**src/rtl/mux_nx1_arb_if.sv**
```systemverilog
// Handshake bundle for mux_nx1_arb: N_IN producer channels in, one registered consumer channel out.
// The slave side is the mux; the master side drives channel data/valid, mode, sel and out_ready.
interface mux_nx1_arb_if #(
  parameter int N_IN  = 4,
  parameter int WIDTH = 8,
  parameter int SELW  = $clog2(N_IN)
);
  logic [N_IN*WIDTH-1:0] in;
  logic [N_IN-1:0]       in_valid;
  logic [N_IN-1:0]       in_ready;
  logic                  mode;
  logic [SELW-1:0]       sel;
  logic [WIDTH-1:0]      out;
  logic                  out_valid;
  logic                  out_ready;
  logic [SELW-1:0]       out_ch;

  modport master (
    output in, in_valid, mode, sel, out_ready,
    input  in_ready, out, out_valid, out_ch
  );

  modport slave (
    input  in, in_valid, mode, sel, out_ready,
    output in_ready, out, out_valid, out_ch
  );
endinterface

```
**src/rtl/mux_nx1_arb.sv**
```systemverilog
// N-input registered mux with fixed-select or round-robin arbitration and valid/ready handshakes.
// Optional transfer counter port xfer_count is enabled by defining MUX_NX1_ARB_COUNT_EN.
module mux_nx1_arb #(
  parameter int N_IN  = 4,
  parameter int WIDTH = 8,
  parameter int SELW  = $clog2(N_IN)
) (
  input  logic          clk,
  input  logic          rst_n,
  mux_nx1_arb_if.slave  bus
`ifdef MUX_NX1_ARB_COUNT_EN
  ,
  output logic [15:0]   xfer_count
`endif
);

  logic [N_IN-1:0]  grant;
  logic [SELW-1:0]  grant_idx;
  logic             grant_any;
  logic             can_accept;
  logic             accept;
  logic [SELW-1:0]  rr_idx;
  logic             rr_found;
  logic             fix_ok;
  logic [WIDTH-1:0] sel_data;

  logic [SELW-1:0]  rr_ptr_reg;
  logic [SELW-1:0]  rr_ptr_next;
  logic [WIDTH-1:0] out_reg;
  logic             out_valid_reg;
  logic [SELW-1:0]  out_ch_reg;

  // Round-robin search starts at rr_ptr and wraps modulo N_IN.
  always_comb begin
    int idx;
    idx      = 0;
    rr_idx   = '0;
    rr_found = 1'b0;
    for (int k = 0; k < N_IN; k++) begin
      idx = int'(rr_ptr_reg) + k;
      if (idx >= N_IN) idx = idx - N_IN;
      if (!rr_found && bus.in_valid[idx]) begin
        rr_found = 1'b1;
        rr_idx   = SELW'(idx);
      end
    end
  end

  // An out-of-range sel (non-power-of-2 N_IN) simply yields no grant.
  always_comb begin
    fix_ok = 1'b0;
    if (int'(bus.sel) < N_IN) fix_ok = bus.in_valid[bus.sel];
  end

  assign grant_idx  = bus.mode ? rr_idx : bus.sel;
  assign grant_any  = bus.mode ? rr_found : fix_ok;
  assign can_accept = !out_valid_reg || bus.out_ready;
  assign accept     = grant_any && can_accept;

  generate
    for (genvar gi = 0; gi < N_IN; gi++) begin : g_grant
      assign grant[gi] = grant_any && (grant_idx == SELW'(gi));
    end
  endgenerate

  assign bus.in_ready = rst_n ? (grant & {N_IN{can_accept}}) : '0;
  assign sel_data     = bus.in[int'(grant_idx)*WIDTH +: WIDTH];
  assign rr_ptr_next  = (int'(grant_idx) == N_IN-1) ? '0 : SELW'(grant_idx + 1'b1);

  always_ff @(posedge clk or negedge rst_n) begin
    if (!rst_n) begin
      out_reg       <= '0;
      out_valid_reg <= 1'b0;
      out_ch_reg    <= '0;
      rr_ptr_reg    <= '0;
    end else begin
      if (accept) begin
        out_reg       <= sel_data;
        out_ch_reg    <= grant_idx;
        out_valid_reg <= 1'b1;
        if (bus.mode) rr_ptr_reg <= rr_ptr_next;
      end else if (bus.out_ready) begin
        // Drain without refill: data and channel tag keep their last value.
        out_valid_reg <= 1'b0;
      end
    end
  end

  assign bus.out       = out_reg;
  assign bus.out_valid = out_valid_reg;
  assign bus.out_ch    = out_ch_reg;

`ifdef MUX_NX1_ARB_COUNT_EN
  logic [15:0] xfer_count_reg;

  always_ff @(posedge clk or negedge rst_n) begin
    if (!rst_n) begin
      xfer_count_reg <= '0;
    end else if (out_valid_reg && bus.out_ready && (xfer_count_reg != 16'hFFFF)) begin
      xfer_count_reg <= xfer_count_reg + 16'd1;
    end
  end

  assign xfer_count = xfer_count_reg;
`endif

endmodule

```
**src/flat_wrapper.sv**
```systemverilog
// flat-port wrapper written by rule: the top's interface ports become plain ports
module mux_nx1_arb_flat 
#(
  parameter int N_IN  = 4,
  parameter int WIDTH = 8,
  parameter int SELW  = $clog2(N_IN)
)
  (clk, rst_n, bus_in, bus_in_valid, bus_mode, bus_sel, bus_out_ready, bus_in_ready, bus_out, bus_out_valid, bus_out_ch);
  mux_nx1_arb_if #(.N_IN(N_IN), .WIDTH(WIDTH), .SELW(SELW)) bus_i ();
  input  logic clk;
  input  logic rst_n;
  input wire logic [$bits(bus_i.in)-1:0] bus_in;
  input wire logic [$bits(bus_i.in_valid)-1:0] bus_in_valid;
  input wire logic [$bits(bus_i.mode)-1:0] bus_mode;
  input wire logic [$bits(bus_i.sel)-1:0] bus_sel;
  input wire logic [$bits(bus_i.out_ready)-1:0] bus_out_ready;
  output wire logic [$bits(bus_i.in_ready)-1:0] bus_in_ready;
  output wire logic [$bits(bus_i.out)-1:0] bus_out;
  output wire logic [$bits(bus_i.out_valid)-1:0] bus_out_valid;
  output wire logic [$bits(bus_i.out_ch)-1:0] bus_out_ch;
  assign bus_i.in = bus_in;
  assign bus_i.in_valid = bus_in_valid;
  assign bus_i.mode = bus_mode;
  assign bus_i.sel = bus_sel;
  assign bus_i.out_ready = bus_out_ready;
  assign bus_in_ready = bus_i.in_ready;
  assign bus_out = bus_i.out;
  assign bus_out_valid = bus_i.out_valid;
  assign bus_out_ch = bus_i.out_ch;
  mux_nx1_arb #(.N_IN(N_IN), .WIDTH(WIDTH), .SELW(SELW)) u_core (.clk(clk), .rst_n(rst_n), .bus(bus_i));
endmodule
```
**config.mk**
```make
export PLATFORM = asap7
export DESIGN_NAME = mux_nx1_arb_flat
export DESIGN_NICKNAME = d
export VERILOG_FILES = /design/src/rtl/mux_nx1_arb_if.sv /design/src/rtl/mux_nx1_arb.sv /design/src/flat_wrapper.sv
export SDC_FILE = /design/constraint.sdc
export NUM_CORES = 1
export LEC_CHECK = 0
export BUFFER_PORTS_ARGS = -buffer_cell BUFx2_ASAP7_75t_R
export CORE_UTILIZATION = 51
export CORNER = TC
export DETAILED_ROUTE_END_ITERATION = 12
export GPL_ROUTABILITY_DRIVEN = 0
export PLACE_DENSITY = 0.81
export SYNTH_ARGS = -nofsm -noshare
export SYNTH_HDL_FRONTEND = slang
export SYNTH_SLANG_ARGS = --single-unit
export TNS_END_PERCENT = 5
```
**constraint.sdc**
```tcl
# times in ps, capacitances in fF
create_clock -name clk -period 380 [get_ports clk]
set_input_delay 19 -clock clk [delete_from_list [all_inputs] [get_ports clk]]
set_output_delay 19 -clock clk [all_outputs]
set_load 10 [all_outputs]
```
; ---- Word level (Yosys, flattened, before mapping)
; Index checks and enable logic that the tools add are counted.
[totals]
ff_bits = 13
word_cells = 75
[classes]
n_addsub = 8
n_lt_le_gt_ge = 9
n_eq_ne = 4
shifts = 1
muxes = 32
bitwise = 1
n_reduce_logical = 16
[op_table]
columns = operator, count
row1 = less-than comparator 32 x 4 -> 1 bit (second input constant), 4
row2 = two-way mux 32 bit, 4
row3 = >= comparator 32 x 4 -> 1 bit (second input constant), 3
row4 = subtractor 32 x 4 -> 32 bit (second input constant), 3
row5 = indexed part select 32 x 6 -> 8 bit, 1
row6 = two-way mux 1 bit, 16
row7 = two-way mux 2 bit, 6
row8 = binary-select mux 1 bit (select 2 bit), 5
row9 = logical AND 1 bit, 8
row10 = adder 2 x 2 -> 3 bit (second input constant), 2
row11 = bitwise AND 4 bit, 1
row12 = == test 2 x 1 -> 1 bit (second input constant), 2
row13 = == test 2 bit (second input constant), 2
row14 = zero test 1 bit, 4
row15 = two-way mux 4 bit, 1
row16 = subtractor 2 x 3 -> 4 bit (second input constant), 1
row17 = adder 2 x 1 -> 3 bit (second input constant), 1
row18 = >= comparator 2 x 3 -> 1 bit (second input constant), 1
row19 = less-than comparator 2 x 3 -> 1 bit (second input constant), 1
row20 = adder 2 x 1 -> 2 bit (second input constant), 1
row21 = zero test 2 bit, 1
row22 = AND reduction 2 bit, 1
row23 = nonzero test 2 bit, 1
row24 = logical OR 1 bit, 1

; ---- Longest topological paths before layout
; Gate-level depths: netlist of the first run.
[depth]
ltp_word = 20
mapped_depth = 9
ltp_nobuf = 6

; ---- Worst setup path after synthesis of the first run
; Ideal clock, no wire load.
[synth_path]
kind = reg-to-output
startpoint = register u_core.rr_ptr_reg[0]
endpoint = output port bus_in_ready[0]
t_arrival_ps = 311.9
t_required_ps = 361.0
slack_ps = 49.1
stages_incl_launch_ff = 9
n_path_buf = 2
cell_sequence = DFFASRHQNx1 NAND2x1 AOI21x1 OA31x2 BUFx2 OR3x1 BUFx3 NOR2x1 AND3x1
[synth_between]
elab_chain_len = 20
word_cells_on_any_way = 47
cone_classes = 7 x add/sub / 4 x order compare / 27 x mux / 1 x bitwise / 8 x reduce/logical
[synth_rtl]
columns = item, line_no
row1 = from (decl), mux_nx1_arb.sv:27  ; logic [SELW-1:0] rr_ptr_reg;
row2 = from (signal assigned), mux_nx1_arb.sv:81  ; if (bus.mode) rr_ptr_reg <= rr_ptr_next;
row3 = branches (longest 17 deep; another with subtractor 32 x 4 -> 32 bit), -
row4 = logical AND 1 bit *, mux_nx1_arb.sv:62  ; assign grant[gi] = grant_any && (grant_idx == SELW'(gi));
row5 = bitwise AND 4 bit *, mux_nx1_arb.sv:66  ; assign bus.in_ready = rst_n ? (grant & {N_IN{can_accept}}) : '0;
row6 = two-way mux 4 bit *, mux_nx1_arb.sv:66
row7 = to (decl), flat_wrapper.sv:17  ; output wire logic [$bits(bus_i.in_ready)-1:0] bus_in_ready;
; Every way passes the cells marked *. The select of a mux whose other input is x is not followed.

; ---- Worst setup path in the final report of the first run
[layout_path]
startpoint = register u_core.rr_ptr_reg[1]
endpoint = output port bus_in_ready[0]
; Same word-level chain as after synthesis.

==> flow_summary_export.csv, run 1 <==
group,metric,value,unit
grt,grt_pass1_vias,1741,
setup_path,criticalPathCategory,"flip-flop to output pin",
logic_synthesis,synthDistinctLibCells,32,
grt,grt_overflow,0,
grt,grt_pass1_wl,760,µm
power,vdd_ir_drop_max,3140,µV
clocking,cts_sinks,13,
route,wl_m4,56,µm
logic_synthesis,yosysSeqAreaShare,0.257,
cells_and_area,multiInputGateArea,12.3,µm²
power,leakage,17.4,nW
logic_synthesis,yosys-top-cells-area,"DFFASRHQNx1 (26%), OA31x2 (11%), AND4x1 (10%), AO21x1 (6.8%), OA211x2 (6.1%)",
clocking,cts-buffers-inserted,3,
cells_and_area,diodes,0,
clocking,clockBufferDepth,2,
clocking,clock_latency,42,ps
timing,finalSetupViolations,0,
timing,final_max_slew_viol_count,0,
setup_path,r2r-start,"u_core.rr_ptr_reg[1]",
route,m2_length,159,µm
grt,gr-usage-all-layers,0.0876,
cells_and_area,final_util,0.691,
setup_path,end_kind,"output pin",
logic_synthesis,synth_top_area_share,0.257,
setup_path,start_kind,"flip-flop",
floorplanning,core_area,36.2,µm²
timing,fin_skew,3.11,ps
grt,grt_max_degree,18,
timing,holdWs,1.66,ps
clocking,cts-root-buf,"BUFx2",
timing,slew_headroom,0.765,
setup_path,crit_arrival,350,ps
logic_synthesis,synth_common_cells,"AND4x1 (19), INVx1 (19), AO21x1 (15)",
floorplanning,die_x,8.13,µm
route,ant_nets,0,
route,via_per_inst,6.89,
timing,hold_viol,0,
placed_design,placed_area,24.3,µm²
cells_and_area,final_cell_area,25.0,µm²
placed_design,hpwl,381,µm
route,vias,1806,
logic_synthesis,async_reset_ff_frac,1.00,
floorplanning,dieArea,66.1,µm²
clocking,htreeDepth,1,
cells_and_area,nets,261,
power,p_per_area,11000,nW/µm²
floorplanning,initial_core_util,0.529,
timing,timing.fmax,2.71,GHz
cells_and_area,drive_gt1_frac,0.505,
timing,tightest_slew,75.1,ps
clocking,clk_pin_slew_worst_paths,26,ps
worst_hold_path,hp-class,"primary input to flip-flop",
clocking,tritoncts,"built",
route,drt-total-wl,473,µm
timing,rsz0062_at_grt,"false",
logic_synthesis,yosys.area.top_type,"DFFASRHQNx1",
placed_design,pre_cts_slack,45.7,ps
status,status,"complete, no violations",
floorplanning,io_pins,57,
setup_path,critPathLaunch,"u_core.rr_ptr_reg[1]",
floorplanning,fp-row-count,22,
floorplanning,die_y,8.13,µm
logic_synthesis,netlist_area,19.2,µm²
timing,period_minus_slack,369,ps
placed_design,io_buffers,56,
timing,fin_setup_tns,0,ps
cells_and_area,regArea,4.93,µm²
logic_synthesis,synth-main-ff-cell,"DFFASRHQNx1",
cells_and_area,area_growth,30.7,%
route,post_drt_wl_per_cell,1.81,µm
worst_hold_path,min-delay-start,"bus_out_ready",
timing,fin_crit_sh,0.972,
logic_synthesis,ys_ff_latch,13,
cells_and_area,largest_register_ffs,8,
route,m3_length,230,µm
setup_path,path_max_fanout,14,
logic_synthesis,synth_area_per_cell,0.129,µm²
logic_synthesis,syn_inst,148,
cells_and_area,nFillCells,201,
timing,setup_ws,10.7,ps
route,drtIter0Drc,38,
logic_synthesis,synth_warnings,1,
route,drc,0,
run,max-cap-violations,0,
route,dr.pass1.iters,3,
setup_path,required,361,ps
worst paths after layout:
kind | depth (start not counted) | slack [ps] | endpoint
max reg2reg | 6 | 48 | u_core.bus.out[5]
max | 7 | 11 | bus_in_ready[0]
min | 3 | 2 | u_core.bus.out_valid
min in group asynchronous | 3 | 16 | u_core.bus.out[0]
max in group asynchronous | 3 | 342 | u_core.rr_ptr_reg[1]
min reg2reg | 1 | 59 | u_core.bus.out_ch[0]
per-stage QoR:
stage / cells / total power [mW]
after floorplan: 160 / 0.215
after global placement: 253 / 0.242
after detailed placement: 253 / 0.244
after CTS: 259 / 0.268
after global routing: 262 / 0.283
final: 262 / 0.275
cell type report:
| cell class | instances | share of cell area |
|---|---|---|
| multi-input combinational | 104 | 0.492 |
| sequential | 13 | 0.197 |
| timing repair buffer | 64 | 0.190 |
| tap | 44 | 0.0513 |
| inverter | 20 | 0.0355 |
| tie | 13 | 0.0227 |
| clock buffer | 4 | 0.0116 |
layout by cell type (no fill, tap or decap), drive strengths merged:
cell type and count:
BUF 68, AO221 8, OR3 5, NAND2 2, AND4 19, AND3 4, AO21 16, NOR2 4
OA21 4, OA31 10, OR4 4, AO32 1, XNOR2 1, TIEHI 13, AND2 5, OA211 10
AOI21 4, OAI21 1, AO222 1, INV 20, AO31 1, AOI211 1, DFFASRHQN 13, OR2 3
kinds of logic after synthesis:
kind of cell,after synthesis,share of synthesized area
DFF,13,0.257
and+or+nand+nor,46,0.234
other,1,0.00228
xor gates and xnor gates,1,0.00837
buffers and inverters,30,0.0982
AOI/OAI and AO/OA,57,0.400
where the power goes:
part | switching, mW | internal, mW
clock | 0.0139 | 0.0107
combinational | 0.111 | 0.0713
sequential | 0.00964 | 0.0588
total | 0.134 | 0.141
worst max-delay path: stages (launching register included):
cell,delay [ps]
DFFASRHQNx1,85
INVx2,25
OR3x1,33
OA211x2,39
OA31x2,43
NOR2x1,17
AND3x1,26
BUFx2,38
per-layer routing:
metal  global-route usage  share of wire
M6                      0              0
M4                 0.0206           0.12
M3                  0.177           0.49
M7                      0              0
M2                  0.186           0.34
M5                 0.0439          0.057
timing repair:
action / CTS / global route
gates resized for setup: 1 / 0
hold buffers: 2 / 0
setup endpoints to repair: 2 / 2
setup buffers: 0 / 3
hold endpoints to repair: 13 / 0
No activity file was read; power rests on OpenSTA's default activity.
==> run 2: changes to the inputs <==
--- a/config.mk
+++ b/config.mk
@@ -6,11 +6,11 @@
 export NUM_CORES = 1
 export LEC_CHECK = 0
 export BUFFER_PORTS_ARGS = -buffer_cell BUFx2_ASAP7_75t_R
-export CORE_UTILIZATION = 51
+export CORE_UTILIZATION = 46
 export CORNER = TC
 export DETAILED_ROUTE_END_ITERATION = 12
 export GPL_ROUTABILITY_DRIVEN = 0
-export PLACE_DENSITY = 0.81
+export PLACE_DENSITY = 0.79
 export SYNTH_ARGS = -nofsm -noshare
 export SYNTH_HDL_FRONTEND = slang
 export SYNTH_SLANG_ARGS = --single-unit
==> constraint.sdc (replaced) <==
# times in ps, capacitances in fF
create_clock -name clk -period 320 [get_ports clk]
set_input_delay 16 -clock clk [delete_from_list [all_inputs] [get_ports clk]]
set_output_delay 16 -clock clk [all_outputs]
set_load 10 [all_outputs]
==> run 2 against run 1 <==
Effect of this change: the flow now finishes with violations (negative setup slack); clock-buffer cell count is the same; design area grew 5.0%; via count grew 1.4%; register-to-register slack lost 35 ps; combinational power grew 26%; critical endpoint unchanged; largest power group unchanged; critical path type unchanged; sequential cell count is the same; routed wire length shrank 1.7%; sequential share of layout area shrank 0.94 points; largest cell class unchanged.
==> flow_summary_export.csv, run 2 (synthesis gave the netlist of run 1 again) <==
group,metric,value,unit
cells_and_area,area_growth,37.2,%
setup_path,required,304,ps
cells_and_area,diodes,0,
setup_path,end_kind,"output pin",
route,drc,0,
route,m2_length,164,µm
route,post_drt_wl_per_cell,1.70,µm
setup_path,rrSetupSlack,13,ps
power,clock_power_share,0.084,
timing,period_minus_slack,322,ps
grt,grt_pass1_wl,748,µm
power,internal-power,177,µW
power,vdd_ir_drop_max,3900,µV
timing,slew_headroom,0.735,
route,dr.pass1.iters,4,
status,violations,"negative setup slack",
timing,rsz0062_at_grt,"true",
floorplanning,core_area,39.9,µm²
cells_and_area,stdcell_count,273,
cells_and_area,final_cell_area,26.3,µm²
timing,fin_skew,3.48,ps
power,switchingPower,161,µW
cells_and_area,multiInputGateArea,12.4,µm²
setup_path,start_kind,"flip-flop",
cells_and_area,drive_gt1_frac,0.533,
cells_and_area,layout_commonest_cell,"BUFx2",
timing,finalSetupViolations,3,
clocking,htreeDepth,1,
grt,grt_max_degree,17,
route,vias,1832,
clocking,cts-buffers-inserted,3,
floorplanning,fp-row-count,23,
route,drt-total-wl,465,µm
clocking,clock_latency,42,ps
timing,setup_ws,-2.27,ps
placed_design,hpwl,373,µm
timing,hold_viol,0,
cells_and_area,final_util,0.659,
cells_and_area,nFillCells,218,
setup_path,criticalPathCategory,"flip-flop to output pin",
cells_and_area,largest_register_ffs,8,
setup_path,path_max_fanout,4,
route,m3_length,220,µm
run,max-cap-violations,0,
setup_path,reg2reg_depth,7,
route,drtIter0Drc,58,
power,p_seq_frac,0.235,
floorplanning,die_x,8.45,µm
grt,gr-usage-all-layers,0.0833,
cells_and_area,regArea,4.93,µm²
route,ant_nets,0,
route,wl_m4,53,µm
power,switching_share,0.475,
grt,grt_overflow,0,
grt,grt_pass1_vias,1728,
worst_hold_path,hp-class,"primary input to asynchronous set/reset pin",
cells_and_area,nets,270,
timing,fin_crit_sh,1.01,
placed_design,place_inst,260,
clocking,clk_pin_slew_worst_paths,25,ps
setup_path,crit_arrival,306,ps
power,leakage,19.8,nW
timing,holdWs,12.8,ps
status,status,"finished with violations",
power,p_per_area,12900,nW/µm²
power,combinationalPowerShare,0.681,
clocking,cts-root-buf,"BUFx2",
placed_design,io_buffers,56,
route,via_per_inst,6.71,
timing,final_max_slew_viol_count,0,
floorplanning,dieArea,71.5,µm²
timing,tightest_slew,84.8,ps
clocking,tritoncts,"built",
clocking,clockBufferDepth,2,
floorplanning,die_y,8.45,µm
floorplanning,io_pins,57,
floorplanning,initial_core_util,0.480,
clocking,cts_sinks,13,
placed_design,placed_area,24.9,µm²
timing,timing.fmax,3.10,GHz
cells_and_area,final_cell_mix,"BUFx2 (59), INVx1 (19), AND4x1 (19), AO21x1 (15)",
-- run 2: changes by cell type in the layout (fill, tap and decap cells not counted) --
cell and change:
AND3x1 -2, NOR2x1 -1, NOR2x2 +1, AND3x2 +2
BUFx3 +7, OR3x1 +1, BUFx2 -3, OR3x2 -1
BUFx6f +5
-- run 2: final timing paths --
check                                startpoint              endpoint
min in group clk                     bus_in[17]     u_core.bus.out[1]
min                                       rst_n     u_core.bus.out[0]
max                        u_core.rr_ptr_reg[1]       bus_in_ready[0]
max in group asynchronous                 rst_n     u_core.bus.out[7]
max reg2reg                u_core.rr_ptr_reg[1]     u_core.bus.out[6]
min reg2reg                u_core.bus.out_ch[0]  u_core.bus.out_ch[0]
-- run 2: power groups by stage --
stage / sequential, mW / combinational [mW] / clock [mW]
2_1_floorplan: 0.0824 / 0.173 / 0
3_3_place_gp: 0.0819 / 0.213 / 0
3_5_place_dp: 0.0825 / 0.214 / 0
4_1_cts: 0.0796 / 0.229 / 0.0287
5_1_grt: 0.0805 / 0.238 / 0.0300
6_report: 0.0796 / 0.230 / 0.0283
-- run 2: worst max-delay path, stage by stage, from the launching register on --
cell and delay, ps:
DFFASRHQNx1 75, BUFx3 32, AND4x1 20, OA31x2 25, OR3x1 42, NOR2x1 14, AND3x2 30, BUFx6f 23
-- run 2: per-stage QoR --
| stage | setup TNS (ps) | total power [mW] | setup slack [ps] |
|---|---|---|---|
| 6_report | -3.36 | 0.338 | -2.27 |
| 5_1_grt | -30.9 | 0.348 | -11.0 |
| 4_1_cts | -5.62 | 0.338 | -3.49 |
| 3_5_place_dp | 0 | 0.296 | 11.3 |
| 3_3_place_gp | 0 | 0.295 | 15.3 |
| 2_1_floorplan | -11.2 | 0.255 | -7.55 |
-- run 2: what timing repair did --
item	in CTS	in global routing
pin swaps	3	1
endpoints found under the hold margin	14	0
setup buffers	6	0
endpoints found under the setup margin	4	4
resized for setup	12	2
gates cloned	0	0
hold buffers	3	0
-- run 2: layout make-up --
| type | instances | area share |
|---|---|---|
| inverters | 20 | 0.0338 |
| repair buffers | 73 | 0.224 |
| tie cells | 13 | 0.0216 |
| well taps | 46 | 0.0510 |
| multi-input cells | 104 | 0.471 |
| flip-flops and latches | 13 | 0.187 |
| clock buffers | 4 | 0.0111 |
-- run 2: per-layer routing --
metal | vias up | share of wire | GRT usage
M1 | 712 | - | -
M2 | 950 | 0.35 | 0.185
M3 | 135 | 0.47 | 0.163
M4 | 35 | 0.11 | 0.0174
M5 | 0 | 0.056 | 0.0422
M6 | 0 | 0 | 0
M7 | - | 0 | 0
==> run 3: changes to the inputs <==
--- a/config.mk
+++ b/config.mk
@@ -5,12 +5,13 @@
 export SDC_FILE = /design/constraint.sdc
 export NUM_CORES = 1
 export LEC_CHECK = 0
+export ABC_AREA = 1
 export BUFFER_PORTS_ARGS = -buffer_cell BUFx2_ASAP7_75t_R
-export CORE_UTILIZATION = 46
+export CORE_UTILIZATION = 48
 export CORNER = TC
 export DETAILED_ROUTE_END_ITERATION = 12
 export GPL_ROUTABILITY_DRIVEN = 0
-export PLACE_DENSITY = 0.79
+export PLACE_DENSITY = 0.78
 export SYNTH_ARGS = -nofsm -noshare
 export SYNTH_HDL_FRONTEND = slang
 export SYNTH_SLANG_ARGS = --single-unit
==> run 3 against run 2 <==
Effect of this change: the run still ends with negative setup slack unresolved; worst setup slack got worse by 65 ps; clock-buffer cell count did not move; register-to-register slack got worse by 57 ps; worst hold slack got worse by 1.9 ps; cell count rose by 37%; global-route usage rose by 0.40 points; critical path type unchanged.
==> flow_summary_export.csv, run 3 <==
group,metric,value,unit
logic_synthesis,synth_area_per_cell,0.114,µm²
logic_synthesis,synth-adder-area-share,0,
setup_path,criticalPathCategory,"flip-flop to output pin",
clocking,cts-root-buf,"BUFx2",
run,max-cap-violations,0,
setup_path,max_stage_delay,68,ps
status,status,"finished with violations",
logic_synthesis,yosys-top-cells-area,"DFFASRHQNx1 (20%), AOI21x1 (15%), NAND2x1 (13%), NOR2x1 (13%), OAI21x1 (5.3%)",
floorplanning,dieArea,83.2,µm²
setup_path,required,304,ps
grt,grt_max_degree,14,
timing,fin_setup_tns,-620,ps
route,post_drt_wl_per_cell,1.47,µm
timing,final_max_slew_viol_count,0,
placed_design,io_buffers,56,
route,drt-total-wl,549,µm
clocking,cts-buffers-inserted,3,
floorplanning,initial_core_util,0.491,
timing,fin_crit_sh,1.21,
logic_synthesis,synth_common_cells,"NAND2x1 (37), NOR2x1 (37), AOI21x1 (32)",
power,leakage,27.1,nW
logic_synthesis,yosys.area_share.simple,0.420,
setup_path,cp.buffers_inverters,4,
route,vias,2124,
grt,grt_pass1_wl,962,µm
setup_path,crit_slowest_cell,"DFFASRHQNx1",
cells_and_area,largest_register_ffs,8,
grt,grt_overflow,0,
cells_and_area,stdcell_count,374,
timing,slew_headroom,0.813,
power,switching_share,0.535,
grt,gr-usage-all-layers,0.0873,
timing,holdWs,10.9,ps
route,ant_nets,0,
clocking,clockBufferDepth,2,
logic_synthesis,yosys.area.top_type,"DFFASRHQNx1",
floorplanning,die_x,9.12,µm
logic_synthesis,synth_warnings,1,
timing,hold_viol,0,
cells_and_area,final_cell_mix,"BUFx2 (62), NAND2x1 (35), NOR2x1 (33), AOI21x1 (32)",
logic_synthesis,syn_inst,213,
logic_synthesis,synthDistinctLibCells,26,
setup_path,end_kind,"output pin",
route,via_per_inst,5.68,
logic_synthesis,netlist_area,24.4,µm²
status,violations,"negative setup slack",
setup_path,cp_common_cell,"BUFx6f",
power,internal-power,357,µW
logic_synthesis,synth_comb_area_leader,"simple AND/OR/NAND/NOR gates",
timing,setup_ws,-67.7,ps
floorplanning,io_pins,57,
setup_path,crit_arrival,372,ps
timing,timing.fmax,2.58,GHz
logic_synthesis,ys_ff_latch,13,
logic_synthesis,synth-compound-area-share,0.251,
timing,finalSetupViolations,14,
placed_design,hpwl,451,µm
timing,rsz0062_at_grt,"true",
timing,fin_skew,2.07,ps
placed_design,place_inst,354,
logic_synthesis,synth-main-ff-cell,"DFFASRHQNx1",
clocking,clock_latency,42,ps
route,drc,0,
cells_and_area,area_growth,45.1,%
floorplanning,core_area,49.7,µm²
power,p_per_area,21700,nW/µm²
power,p_seq_frac,0.121,
timing,period_minus_slack,388,ps
power,vdd_ir_drop_max,4700,µV
cells_and_area,drive_gt1_frac,0.441,
power,combinationalPowerShare,0.841,
route,dr.pass1.iters,4,
clocking,tritoncts,"built",
cells_and_area,nets,365,
logic_synthesis,yosysSeqAreaShare,0.202,
power,power,768,µW
timing,tightest_slew,59.9,ps
worst_hold_path,hp-class,"primary input to flip-flop",
clocking,cts_sinks,13,
setup_path,path_max_fanout,6,
logic_synthesis,synth_top_area_share,0.202,
setup_path,start_kind,"flip-flop",
logic_synthesis,yosys.area_share.xor_xnor,0.0203,
logic_synthesis,async_reset_ff_frac,1.00,
placed_design,pre_cts_slack,-31.4,ps
floorplanning,fp-row-count,26,
cells_and_area,diodes,0,
grt,grt_pass1_vias,2159,
floorplanning,die_y,9.12,µm
setup_path,crit_family,"simple AND/OR/NAND/NOR gates",
cells_and_area,layout_commonest_cell,"BUFx2",
power,clock_power_share,0.038,
route,drtIter0Drc,12,
setup_path,cp_cell_sequence,"BUFx6f > XOR2x2 > OAI21x1 > NAND2x1 > NAND3x1 > NAND2x1 > INVx1 > AOI21x1 > BUFx6f > AND4x2 > BUFx6f",
clocking,clk_pin_slew_worst_paths,26,ps
clocking,htreeDepth,1,
power,switchingPower,411,µW
## run 3: per-stage QoR
step / instance area, µm² / util
after global placement: 32.3 / 0.651
after global routing: 35.4 / 0.712
after CTS: 34.8 / 0.701
final: 35.4 / 0.712
after floorplan: 25.0 / -
after detailed placement: 32.3 / 0.651
## run 3: layout make-up
| cell class | instances | area, µm² |
|---|---|---|
| tap | 52 | 1.52 |
| clock buffer | 4 | 0.292 |
| multi-input combinational | 161 | 17.4 |
| timing repair buffer | 102 | 9.33 |
| tie | 13 | 0.569 |
| sequential | 13 | 4.93 |
| inverter | 29 | 1.36 |
| fill | 265 | 14.3 |
## run 3: worst reg2reg max path, delay by kind of cell (launching register included)
family          cells  stage delay, ps
compound gates      4              55
buf+inv             7             140
flops               1              68
simple gates        5              85
## run 3: kinds of logic (layout without fill, tap and decap cells)
| family | after synthesis | in the layout |
|---|---|---|
| DFF | 13 | 13 |
| AOI/OAI and AO/OA | 54 | 54 |
| xor gates and xnor gates | 3 | 3 |
| buffers and inverters | 38 | 135 |
| and+or+nand+nor | 104 | 104 |
| other | 1 | 13 |
## run 3: per-layer routing
metal | vias to the layer above | GRT usage | wire length, µm
M1 | 871 | - | -
M2 | 1098 | 0.176 | 189
M3 | 107 | 0.187 | 280
M4 | 48 | 0.0192 | 40
M5 | 0 | 0.0415 | 39
M6 | 0 | 0 | 0
M7 | - | 0 | 0
## run 3: path summary, 6_finish.rpt
kind | start | to | slack (ps) | cells past startpoint
worst max-delay path | u_core.rr_ptr_reg[0] | bus_in_ready[3] | -68 | 11
max in group asynchronous | rst_n | u_core.bus.out[3] | 284 | 3
worst min register to register | u_core.bus.out[2] | u_core.bus.out[2] | 69 | 3
min in group asynchronous | rst_n | u_core.bus.out_ch[0] | 15 | 3
worst max register to register | u_core.rr_ptr_reg[0] | u_core.bus.out[6] | -45 | 16
worst min-delay path | bus_in[13] | u_core.bus.out[5] | 11 | 4
## run 3: power groups by stage
stage	clock [mW]	sequential, mW	combinational, mW
after floorplan	0	0.0911	0.464
after global placement	0	0.0939	0.575
after detailed placement	0	0.0944	0.580
after CTS	0.0287	0.0941	0.629
after global routing	0.0309	0.0947	0.672
final	0.0288	0.0932	0.646
## run 3: timing repair
action,4_1_cts,5_1_grt
endpoints found under the hold margin,17,0
resized for setup,23,11
hold buffers,6,0
endpoints found under the setup margin,15,16
pin swaps,16,13
setup buffers,8,1
gates cloned,1,0
